[config.mk]
export PLATFORM = asap7
export DESIGN_NAME = keycode_report_builder
export DESIGN_NICKNAME = d
export VERILOG_FILES = /design/src/rtl/keycode_pkg.sv /design/src/rtl/keycode_slot_match.sv /design/src/rtl/keycode_report_builder.sv
export SDC_FILE = /design/constraint.sdc
export NUM_CORES = 1
export LEC_CHECK = 0
export ABC_AREA = 1
export BUFFER_PORTS_ARGS = -buffer_cell BUFx2_ASAP7_75t_R
export CAP_MARGIN = 10
export CELL_PAD_IN_SITES_DETAIL_PLACEMENT = 0
export CELL_PAD_IN_SITES_GLOBAL_PLACEMENT = 1
export CORE_UTILIZATION = 50
export CORNER = TC
export DETAILED_ROUTE_END_ITERATION = 8
export GPL_TIMING_DRIVEN = 0
export PLACE_DENSITY_LB_ADDON = 0.3
export SLEW_MARGIN = 30
export SYNTH_ARGS = -nofsm -noshare
export SYNTH_HDL_FRONTEND = slang
export SYNTH_SLANG_ARGS = --single-unit
[constraint.sdc]
# times in ps, capacitances in fF
create_clock -name Clk -period 690 [get_ports Clk]
set_input_delay 138 -clock Clk [delete_from_list [all_inputs] [get_ports Clk]]
set_output_delay 138 -clock Clk [all_outputs]
set_load 2 [all_outputs]
[src/rtl/keycode_pkg.sv]
// Shared constants, FSM state type and named HID usage codes for the keycode report builder.
// Used by both the default build and the KEYCODE_ROLLOVER_EN build.
package keycode_pkg;

    localparam logic [7:0]  KEY_NONE      = 8'h00;
    localparam logic [7:0]  KEY_ROLLOVER  = 8'h01;
    localparam int          NUM_SLOTS     = 4;
    localparam logic [31:0] ROLLOVER_WORD = 32'h0101_0101;

    typedef enum logic [1:0] {
        ST_IDLE   = 2'd0,
        ST_SEARCH = 2'd1,
        ST_UPDATE = 2'd2
    } state_t;

    localparam logic [7:0] KEY_W     = 8'h1A;
    localparam logic [7:0] KEY_S     = 8'h16;
    localparam logic [7:0] KEY_A     = 8'h04;
    localparam logic [7:0] KEY_D     = 8'h07;
    localparam logic [7:0] KEY_UP    = 8'h52;
    localparam logic [7:0] KEY_DOWN  = 8'h51;
    localparam logic [7:0] KEY_LEFT  = 8'h50;
    localparam logic [7:0] KEY_RIGHT = 8'h4F;
    localparam logic [7:0] KEY_ENTER = 8'h28;
    localparam logic [7:0] KEY_SPACE = 8'h2C;
    localparam logic [7:0] KEY_KP0   = 8'h62;
    localparam logic [7:0] KEY_R     = 8'h15;
    localparam logic [7:0] KEY_BKSP  = 8'h2A;

endpackage

[src/rtl/keycode_slot_match.sv]
// Combinational 4-way compare of a code against the occupied slots of the key table.
// Reports whether the code is held and the lowest slot index holding it.
module keycode_slot_match
    import keycode_pkg::*;
(
    input  logic [31:0] i_slots,
    input  logic [2:0]  i_count,
    input  logic [7:0]  i_code,
    output logic        o_hit,
    output logic [1:0]  o_idx
);

    // Walk from the top slot down so the lowest matching index wins.
    always_comb begin
        o_hit = 1'b0;
        o_idx = 2'd0;
        for (int i = NUM_SLOTS - 1; i >= 0; i--) begin
            if ((i_count > 3'(i)) && (i_slots[i*8 +: 8] == i_code)) begin
                o_hit = 1'b1;
                o_idx = 2'(i);
            end
        end
    end

endmodule

[src/rtl/keycode_report_builder.sv]
// Builds the packed four-slot keycode word from single-key press/release events.
// Optional macro KEYCODE_ROLLOVER_EN adds HID ErrorRollOver reporting on overflow.
module keycode_report_builder
    import keycode_pkg::*;
(
    input  logic        Clk,
    input  logic        Reset,
    input  logic        ev_valid,
    output logic        ev_ready,
    input  logic        ev_press,
    input  logic [7:0]  ev_code,
    output logic [31:0] keycode,
    output logic        report_valid,
    output logic [2:0]  key_count,
    output logic [1:0]  o_dbg_state
);

    // Handshake: an event transfers on a rising edge where ev_valid && ev_ready;
    // ev_ready is high only in IDLE and never while Reset is asserted.

    state_t      r_state;
    state_t      w_next_state;
    logic        w_xfer;

    logic        r_press;
    logic [7:0]  r_code;
    logic        r_hit;
    logic [1:0]  r_idx;
    logic        w_hit;
    logic [1:0]  w_idx;

    logic [31:0] r_table;
    logic [2:0]  r_count;
    logic [31:0] w_table_ins;
    logic [31:0] w_table_shift;
    logic [39:0] w_table_ext;
    logic        w_full;
    logic        w_do_insert;
    logic        w_do_remove;

    logic [31:0] w_vis_keycode;
    logic [2:0]  w_vis_count;
    logic [31:0] r_keycode;
    logic [2:0]  r_key_count;
    logic        r_report_valid;

    always_ff @(posedge Clk) begin
        if (Reset) r_state <= ST_IDLE;
        else       r_state <= w_next_state;
    end

    always_comb begin
        w_next_state = r_state;
        case (r_state)
            ST_IDLE:   if (w_xfer) w_next_state = ST_SEARCH;
            ST_SEARCH: w_next_state = ST_UPDATE;
            ST_UPDATE: w_next_state = ST_IDLE;
            default:   w_next_state = ST_IDLE;
        endcase
    end

    always_comb begin
        ev_ready    = (r_state == ST_IDLE) && !Reset;
        o_dbg_state = r_state;
    end

    assign w_xfer = ev_valid && ev_ready;

    always_ff @(posedge Clk) begin
        if (Reset) begin
            r_press <= 1'b0;
            r_code  <= KEY_NONE;
            r_hit   <= 1'b0;
            r_idx   <= 2'd0;
        end else begin
            if (w_xfer) begin
                r_press <= ev_press;
                r_code  <= ev_code;
            end
            if (r_state == ST_SEARCH) begin
                r_hit <= w_hit;
                r_idx <= w_idx;
            end
        end
    end

    keycode_slot_match u_match (
        .i_slots (r_table),
        .i_count (r_count),
        .i_code  (r_code),
        .o_hit   (w_hit),
        .o_idx   (w_idx)
    );

    // Release closes the gap: every slot at or above the hit moves down one.
    assign w_table_ext = {KEY_NONE, r_table};
    always_comb begin
        w_table_shift = r_table;
        w_table_ins   = r_table;
        for (int j = 0; j < NUM_SLOTS; j++) begin
            if (j >= int'(r_idx)) w_table_shift[j*8 +: 8] = w_table_ext[(j+1)*8 +: 8];
            if (r_count == 3'(j)) w_table_ins[j*8 +: 8] = r_code;
        end
    end

    assign w_full      = (r_count == 3'(NUM_SLOTS));
`ifdef KEYCODE_ROLLOVER_EN
    assign w_do_insert = (r_state == ST_UPDATE) && r_press && !r_hit && !w_full
                         && (r_code != KEY_NONE) && (r_code != KEY_ROLLOVER);
`else
    assign w_do_insert = (r_state == ST_UPDATE) && r_press && !r_hit && !w_full
                         && (r_code != KEY_NONE);
`endif
    assign w_do_remove = (r_state == ST_UPDATE) && !r_press && r_hit;

    always_ff @(posedge Clk) begin
        if (Reset) begin
            r_table <= '0;
            r_count <= 3'd0;
        end else if (w_do_insert) begin
            r_table <= w_table_ins;
            r_count <= r_count + 3'd1;
        end else if (w_do_remove) begin
            r_table <= w_table_shift;
            r_count <= r_count - 3'd1;
        end
    end

`ifdef KEYCODE_ROLLOVER_EN
    logic [2:0] r_ovf_cnt;
    logic       w_ovf_inc;
    logic       w_ovf_dec;

    // Overflow counts presses that found no room; unmatched releases pay them back.
    assign w_ovf_inc = (r_state == ST_UPDATE) && r_press && !r_hit && w_full
                       && (r_code != KEY_NONE) && (r_code != KEY_ROLLOVER)
                       && (r_ovf_cnt != 3'd7);
    assign w_ovf_dec = (r_state == ST_UPDATE) && !r_press && !r_hit
                       && (r_code != KEY_NONE) && (r_ovf_cnt != 3'd0);

    always_ff @(posedge Clk) begin
        if (Reset)          r_ovf_cnt <= 3'd0;
        else if (w_ovf_inc) r_ovf_cnt <= r_ovf_cnt + 3'd1;
        else if (w_ovf_dec) r_ovf_cnt <= r_ovf_cnt - 3'd1;
    end

    assign w_vis_keycode = (r_ovf_cnt != 3'd0) ? ROLLOVER_WORD : r_table;
    assign w_vis_count   = (r_ovf_cnt != 3'd0) ? 3'(NUM_SLOTS) : r_count;
`else
    assign w_vis_keycode = r_table;
    assign w_vis_count   = r_count;
`endif

    // The output stage trails the table by one cycle and pulses on any visible change.
    always_ff @(posedge Clk) begin
        if (Reset) begin
            r_keycode      <= '0;
            r_key_count    <= 3'd0;
            r_report_valid <= 1'b0;
        end else begin
            r_keycode      <= w_vis_keycode;
            r_key_count    <= w_vis_count;
            r_report_valid <= (w_vis_keycode != r_keycode);
        end
    end

    assign keycode      = r_keycode;
    assign key_count    = r_key_count;
    assign report_valid = r_report_valid;

endmodule
==> flow_summary.toml, run 1 <==
[clock_network]
cts_tree = "done"
worstSkewPairLatency_ps = 66
cts_root_buf = "BUFx4"
ctsHoldBuffers = 0
cts_setup_buffers = 0
cts_sinks = 85
cts_resized = 0
clock_path_buffers = 2
cts_inserted_buffers = 9
path_clk_slew_ps = 27
htreeDepth = 3

[grt]
grt_pass1_vias = 4082
grt.overflow.total = 0
grt_first_pass_wirelength_um = 2070
grt_max_degree = 15
grt_usage = 0.0884

[sta]
max_freq_mhz = 2780
tightest_slew_ps = 128
fin_crit_sh = 0.522
report.final.hold_viol_count = 0
worst_slack_ps = 330
relSlewSlack = 0.602
clock_skew_ps = 4.75
rsz0062_at_grt = "no"
setup_tns_ps = 0
finalSetupViolations = 0
min_period_ps = 360
drv_slew = 0

[critical_path]
crit_family = "buffers and inverters"
crit_chain = "BUFx2 -> INVx1 -> AND3x1 -> BUFx2"
start_kind = "primary input"
cp_slowest_cell = "AND3x1"
crit_buf_inv = 3
crit_path_max_fanout = 3
cpMostUsedCell = "BUFx2"
cp_data_arrival_time_ps = 222
end_kind = "primary output"
crit_type = "in -> out"
cp_data_required_time_ps = 552
cpPeakStageDelay_ps = 30

[synth]
synth_area_um2 = 69.4
synth_seq_cells = 85
syn_inst = 536
ys_warn_count = 1
avgSynthCellArea_um2 = 0.129
synth_seq_area_share = 0.357
syn-num-nets = 548
ys_types = 29

[power_and_ir_drop]
pwr_density_cell_mw_per_mm2 = 3900
p_leak_uw = 0.0773
peakVddDrop_mv = 1.53

[layout]
drive_above_1_share = 0.317
antenna_cells = 0
num-nets-final = 609
fin_cells = 688
area_growth_pct = 12.0

[floorplanning]
fp.coreArea_um2 = 136
die-width_um = 13.8
initial_core_util = 0.510
num_rows = 43
die_area_um2 = 190
dieHeight_um = 13.8
io_pins = 51

[placed_design]
port_buffers = 50
dpl.hpwl_um = 1040
dp_cells = 672
dp_worst_setup_slack_ps = 329
place_congestion = 0.568

[routing]
route.detailed.drc = 0
drt-wirelength-per-cell_um = 1.92
wl_um = 1320
dr.first_iter.drc_count = 70
viasPerCell = 6.27
dr.pass1.iters = 3
vias = 4316
antenna_left = 0

[run]
maxCapViolCount = 0

[worst_hold_path]
min_path_type = "reg -> reg"

[outcome]
status = "finished clean"
[logic make-up after synthesis]
logic type      after synthesis  share of synthesized area
flops                        85                      0.357
compound gates               85                      0.134
buf+inv                      99                     0.0777
simple gates                203                      0.283
xor+xnor                     64                      0.148
[Yosys cell counts]
cell,instances,area [µm²]
NAND2x1,52,4.55
NAND2x2,2,0.292
DFFHQNx1,85,24.8
NAND3x1,11,1.76
BUFx3,1,0.0875
BUFx6f,2,0.292
OR2x2,3,0.262
NAND3x2,1,0.292
XNOR2x2,43,6.90
INVx2,3,0.175
AND3x1,5,0.437
INVx5,1,0.102
AND2x4,1,0.146
AND2x2,8,0.700
OA21x2,13,1.33
BUFx2,21,1.53
OR4x1,5,0.510
AOI21x1,29,3.38
XOR2x2,21,3.37
INVx1,69,3.02
AO22x1,1,0.131
INVx3,1,0.0729
OA211x2,3,0.350
BUFx4f,1,0.117
NOR3x1,6,0.962
AO21x1,14,1.22
OAI21x1,25,2.92
AND4x1,12,1.22
NOR2x1,97,8.49
[per-layer routing]
metal	wire (µm)	vias to the layer above	GRT usage
M1	-	1779	-
M2	549	2349	0.200
M3	664	150	0.180
M4	78	38	0.0224
M5	30	0	0.0266
M6	0	0	0
M7	0	-	0
[cells in the final DEF (no fill, tap or decap), types with 5 or more instances in the layout]
cell      count
AND2x2        8
AND3x1        5
AND4x1       12
AO21x1       14
AOI21x1      29
BUFx2        71
BUFx4         9
DFFHQNx1     85
INVx1        69
NAND2x1      52
NAND3x1      11
NOR2x1       97
NOR3x1        6
OA21x2       13
OAI21x1      25
OR4x1         5
XNOR2x2      43
XOR2x2       21
[final timing paths]
kind	slack, ps	to	from	cells after the start
worst max-delay path	330	ev_ready	Reset	4
worst min-delay path	66	keycode[16]$_SDFF_PP0_	r_table[16]$_SDFFE_PP0P_	1
worst max register to register	359	r_table[10]$_SDFFE_PP0P_	r_count[1]$_SDFFE_PP0P_	10
worst min register to register	66	keycode[16]$_SDFF_PP0_	r_table[16]$_SDFFE_PP0P_	1
[power breakdown]
group | internal [µW] | switching, µW
clock network | 57.0 | 52.4
logic | 18.6 | 24.8
registers | 149 | 1.40
total | 225 | 78.7
[state kept, by name, summed over array words and instances, names as in the netlist]
| name | cells |
|---|---|
| r_hit | 1 |
| key_count | 3 |
| r_press | 1 |
| keycode | 32 |
| o_dbg_state | 2 |
| r_code | 8 |
| r_idx | 2 |
| report_valid | 1 |
| r_count | 3 |
| r_table | 32 |
[stage by stage]
step	area, µm²	util	hold slack, ps	power (µW)
6_report	77.8	0.572	66.4	303
5_1_grt	77.8	0.572	70.0	311
4_1_cts	77.8	0.572	66.6	305
3_5_place_dp	75.6	0.555	67.8	200
3_3_place_gp	75.6	0.555	67.5	200
2_1_floorplan	69.4	-	63.6	193
[layout make-up]
class,count,area (µm²)
Fill cell,769,58.3
Multi-Input combinational cell,352,39.2
Sequential cell,85,24.8
Timing Repair Buffer,50,3.65
Inverter,74,3.37
Tap cell,86,2.51
Buffer,25,2.03
Clock buffer,14,2.00
Clock inverter,2,0.204
No activity file was read; power rests on OpenSTA's default activity.
==> inputs of run 2 (changes only) <==
CORE_UTILIZATION = 43   (was 50)
clock period = 310 ps   (was 690 ps; I/O delays follow)
==> run 2 against run 1 <==
- hold slack got worse by 41 ps
- core utilization fell by 7.4 points
- power rose by 110%
- first-iteration DRC count fell by 64%
- largest power group unchanged
- critical path type is now reg -> reg
==> flow_summary.toml, run 2 (synthesis gave the netlist of run 1 again) <==
[outcome]
status = "finished clean"

[clock_network]
cts_tree = "done"
path_clk_slew_ps = 25
htreeDepth = 3
cts_sinks = 85
cts_inserted_buffers = 9
cts_root_buf = "BUFx4"
worstSkewPairLatency_ps = 65
clock_path_buffers = 2

[sta]
worst_slack_ps = 12.5
setup_tns_ps = 0
min_period_ps = 298
rsz0062_at_grt = "no"
hold_slack_ps = 25.8
finalSetupViolations = 0
drv_slew = 0
tightest_slew_ps = 98.0
max_freq_mhz = 3360
report.final.hold_viol_count = 0
clock_skew_ps = 3.96
relSlewSlack = 0.694
fin_crit_sh = 0.960

[power_and_ir_drop]
peakVddDrop_mv = 2.82
pwr_density_cell_mw_per_mm2 = 8060
p_leak_uw = 0.0780

[placed_design]
dpl.hpwl_um = 1060
place_congestion = 0.585
dp_cells = 678
dp_worst_setup_slack_ps = -18.0
port_buffers = 50

[grt]
grt_first_pass_wirelength_um = 2100
grt.overflow.total = 0
grt_usage = 0.0808
grt_pass1_vias = 4148
grt_max_degree = 13

[floorplanning]
die_area_um2 = 216
die-width_um = 14.7
fp.coreArea_um2 = 157
io_pins = 51
dieHeight_um = 14.7
initial_core_util = 0.442
num_rows = 46

[routing]
route.detailed.drc = 0
dr.pass1.iters = 3
vias = 4270
viasPerCell = 6.10
wl_um = 1380
drt-wirelength-per-cell_um = 1.96
antenna_left = 0
dr.first_iter.drc_count = 25

[critical_path]
start_kind = "register"
crit_type = "reg -> reg"
cp_data_required_time_ps = 363
cp_data_arrival_time_ps = 350
crit_chain = "BUFx6f -> AND2x4 -> NAND2x2 -> NAND3x2 -> AOI21x1 -> BUFx6f -> NAND2x1 -> NAND2x1 -> NOR2x1 -> NOR2x1"
end_kind = "register"
crit_path_max_fanout = 10
cp_slowest_cell = "DFFHQNx1"
cpPeakStageDelay_ps = 55

[run]
maxCapViolCount = 0

[layout]
area_growth_pct = 12.5
antenna_cells = 0
layout_common_cells = "NOR2x1, DFFHQNx1, BUFx2, INVx1, NAND2x1"
drive_above_1_share = 0.324
fin_cells = 700
mostFrequentLayoutCell = "NOR2x1"
num-nets-final = 615

[worst_hold_path]
min_path_type = "in -> reg"
[run 2: metal layers]
metal | up-vias | routed length, µm | GRT usage
M4 | 40 | 75 | 0.0221
M3 | 146 | 669 | 0.164
M2 | 2291 | 592 | 0.180
M7 | - | 0 | 0
M5 | 0 | 38 | 0.0266
M1 | 1793 | - | -
M6 | 0 | 0 | 0
[run 2: worst paths after layout]
kind,start,end,slack [ps],cells past startpoint
hold / removal,ev_code[7],r_code[7]$_SDFFE_PP0P_,26,2
setup / recovery,r_count[0]$_SDFFE_PP0P_,r_table[2]$_SDFFE_PP0P_,12,10
hold reg to reg,r_table[17]$_SDFFE_PP0P_,keycode[17]$_SDFF_PP0_,66,1
setup reg to reg,r_count[0]$_SDFFE_PP0P_,r_table[2]$_SDFFE_PP0P_,12,10
[run 2: power breakdown]
| group | internal (µW) | switching, µW | leakage (µW) |
|---|---|---|---|
| logic | 41.7 | 56.3 | 0.0574 |
| registers | 332 | 3.10 | 0.0187 |
| clock network | 90.0 | 107 | 0.00193 |
| total | 463 | 166 | 0.0780 |
[run 2: worst max-delay path, delay by kind of cell, from the launching register on]
family          cells  cell delay (ps)
compound gates      1               38
buf+inv             2               62
flops               1               55
simple gates        7              125
[run 2: final cells by class]
| class | instances | area [µm²] |
|---|---|---|
| buffer | 25 | 2.04 |
| clock buffer | 16 | 1.65 |
| fill | 836 | 78.9 |
| inverter | 74 | 3.37 |
| multi-input combinational | 353 | 39.4 |
| sequential | 85 | 24.8 |
| tap | 92 | 2.68 |
| timing repair buffer | 55 | 4.20 |
[run 2: timing repair]
item / 4_1_cts / 5_1_grt
pin swaps: 1 / 1
setup endpoints to repair: 13 / 10
hold buffers: 0 / 0
gates resized for setup: 0 / 2
gates cloned: 0 / 1
setup buffers: 4 / 1
[run 2: per-stage QoR]
stage	area (µm²)	total power (µW)	utilization
floorplan	69.4	431	-
global placement	75.7	445	0.483
detailed placement	75.7	446	0.483
CTS	77.8	632	0.496
global route	78.1	647	0.497
finish	78.1	629	0.497
==> inputs of run 3 (changes only) <==
ABC_AREA = unset   (was 1)
SETUP_SLACK_MARGIN = 40.0   (was unset)
==> run 3 against run 2 <==
- hold slack lost 0.63 ps
- clock skew increased by 0.68 ps
- wire length rose by 0.58%
- fmax is 5.1% higher
- clock-buffer cell count decreased by 2
- die area shrank 8.0%
- combinational power decreased by 11%
- synthesized cell count decreased by 17%
- worst setup slack improved by 15 ps
==> flow_summary.toml, run 3 <==
[layout]
seq_area_um2 = 24.8
mostFrequentLayoutCell = "DFFHQNx1"
area_growth_pct = 21.1
layout_common_cells = "DFFHQNx1, BUFx2, INVx1, XOR2x2"
num-nets-final = 564
drive_above_1_share = 0.466
fin_cells = 644
num-fill-cells = 722
multiInputGateArea_um2 = 33.4
antenna_cells = 0

[sta]
min_period_ps = 283
max_freq_mhz = 3530
relSlewSlack = 0.701
rsz0062_at_grt = "yes"
fin_crit_sh = 0.913
finalSetupViolations = 0
drv_slew = 0
worst_slack_ps = 27.0
report.final.hold_viol_count = 0
tightest_slew_ps = 95.5
hold_slack_ps = 25.1
clock_skew_ps = 4.64
setup_tns_ps = 0

[routing]
vias = 4352
route.detailed.drc = 0
drt-wirelength-per-cell_um = 2.15
wl_um = 1380
dr.pass1.iters = 4
viasPerCell = 6.76
antenna_left = 0
dr.first_iter.drc_count = 68

[synth]
ys_types = 37
synth_area_um2 = 63.0
synth_ff_type = "DFFHQNx1"
avgSynthCellArea_um2 = 0.141
syn_inst = 446
synth_seq_area_share = 0.394
syn-num-nets = 458
ys_warn_count = 1
synth_top_area_share = 0.394
async_flop_share = 0
synthTopCellsByCount = "DFFHQNx1, INVx1, XOR2x2"
synth_area_leader_cell = "DFFHQNx1"
synth_seq_cells = 85
synth_area_leaders = "DFFHQNx1, XOR2x2, NOR2x1, AO21x1, AOI211x1"
yosysMostFrequentCell = "DFFHQNx1"

[critical_path]
cp_data_arrival_time_ps = 334
start_kind = "register"
crit_buf_inv = 2
crit_path_max_fanout = 6
crit_chain = "BUFx6f -> AND4x1 -> NAND2x1 -> AND3x4 -> AO32x1 -> BUFx6f -> OA211x2 -> AOI211x1"
cpPeakStageDelay_ps = 57
crit_type = "reg -> reg"
cp_data_required_time_ps = 361
cp_slowest_cell = "DFFHQNx1"
end_kind = "register"
crit_family = "compound AO/OA/AOI/OAI gates"
cpMostUsedCell = "BUFx6f"

[grt]
grt_usage = 0.0885
grt_first_pass_wirelength_um = 2120
grt.overflow.total = 0
grt_pass1_vias = 3967
grt_max_degree = 13

[placed_design]
dp_cells = 583
dp_worst_setup_slack_ps = 9.91
place_congestion = 0.580
port_buffers = 49
dpl.hpwl_um = 1010

[clock_network]
cts_sinks = 85
cts_tree = "done"
cts_inserted_buffers = 9
clock_path_buffers = 2
ctsHoldBuffers = 0
cts_root_buf = "BUFx4"
htreeDepth = 3
path_clk_slew_ps = 25
worstSkewPairLatency_ps = 65

[worst_hold_path]
min_path_type = "in -> reg"

[run]
maxCapViolCount = 0

[power_and_ir_drop]
power_uw = 604
p_leak_uw = 0.0831
peakVddDrop_mv = 1.98
pwr_density_cell_mw_per_mm2 = 7920

[floorplanning]
io_pins = 51
fp.coreArea_um2 = 143
dieHeight_um = 14.1
die_area_um2 = 199
die-width_um = 14.1
num_rows = 44
initial_core_util = 0.440

[outcome]
status = "finished clean"
==> run 3: cell count changes after synthesis, moves of 9 or more <==
| cell | before | now |
|---|---|---|
| XNOR2x2 | 43 | 11 |
| AOI21x1 | 29 | 14 |
| AO21x1 | 14 | 30 |
| INVx1 | 69 | 54 |
| NAND2x1 | 52 | 15 |
| XOR2x2 | 21 | 47 |
| BUFx2 | 21 | 12 |
| OAI21x1 | 25 | 2 |
| AOI211x1 | 0 | 15 |
| OA211x2 | 3 | 20 |
| NOR2x1 | 97 | 42 |
| NAND3x1 | 11 | 0 |
==> run 3: final cells by class <==
cell class              instances  area share
clock inverters                 1    0.000956
flip-flops and latches         85       0.326
repair buffers                 95       0.105
inverters                      55      0.0321
multi-input cells             278       0.438
plain buffers                  28      0.0463
clock buffers                  14      0.0180
well taps                      88      0.0337
==> run 3: metal layers <==
metal  GRT usage  share of wire  routed length (µm)  vias up
M6             0              0                   0        0
M4        0.0249          0.080                 110       41
M3         0.179           0.49                 684      253
M5        0.0283          0.027                  38        0
M7             0              0                   0        -
M2         0.198           0.40                 549     2355
M1             -              -                   -     1703
==> run 3: path summary, 6_finish.rpt <==
path                      startpoint                  endpoint  slack (ps)  cells past startpoint
max           r_code[6]$_SDFFE_PP0P_  r_table[23]$_SDFFE_PP0P_          27                      8
min                       ev_code[7]    r_code[7]$_SDFFE_PP0P_          25                      2
max reg2reg   r_code[6]$_SDFFE_PP0P_  r_table[23]$_SDFFE_PP0P_          27                      8
min reg2reg  r_table[3]$_SDFFE_PP0P_     keycode[3]$_SDFF_PP0_          68                      1
==> run 3: repair_timing <==
action | CTS | global route
resized for setup | 17 | 11
pin swaps | 24 | 13
setup endpoints to repair | 36 | 37
setup buffers | 36 | 10
==> run 3: kinds of logic after synthesis <==
logic type / synth area share
buf+inv: 0.0866
flops: 0.394
compound gates: 0.203
xor+xnor: 0.151
simple gates: 0.166
==> run 3: per-stage QoR <==
step	utilization	area, µm²
detailed placement	0.484	69.3
CTS	0.523	74.9
global route	0.533	76.2
finish	0.533	76.2
global placement	0.484	69.3
floorplan	-	63.2
==> run 3: where the power goes <==
part           switching, µW  internal [µW]
combinational           38.9           48.7
sequential              4.41            331
clock                    107           74.8
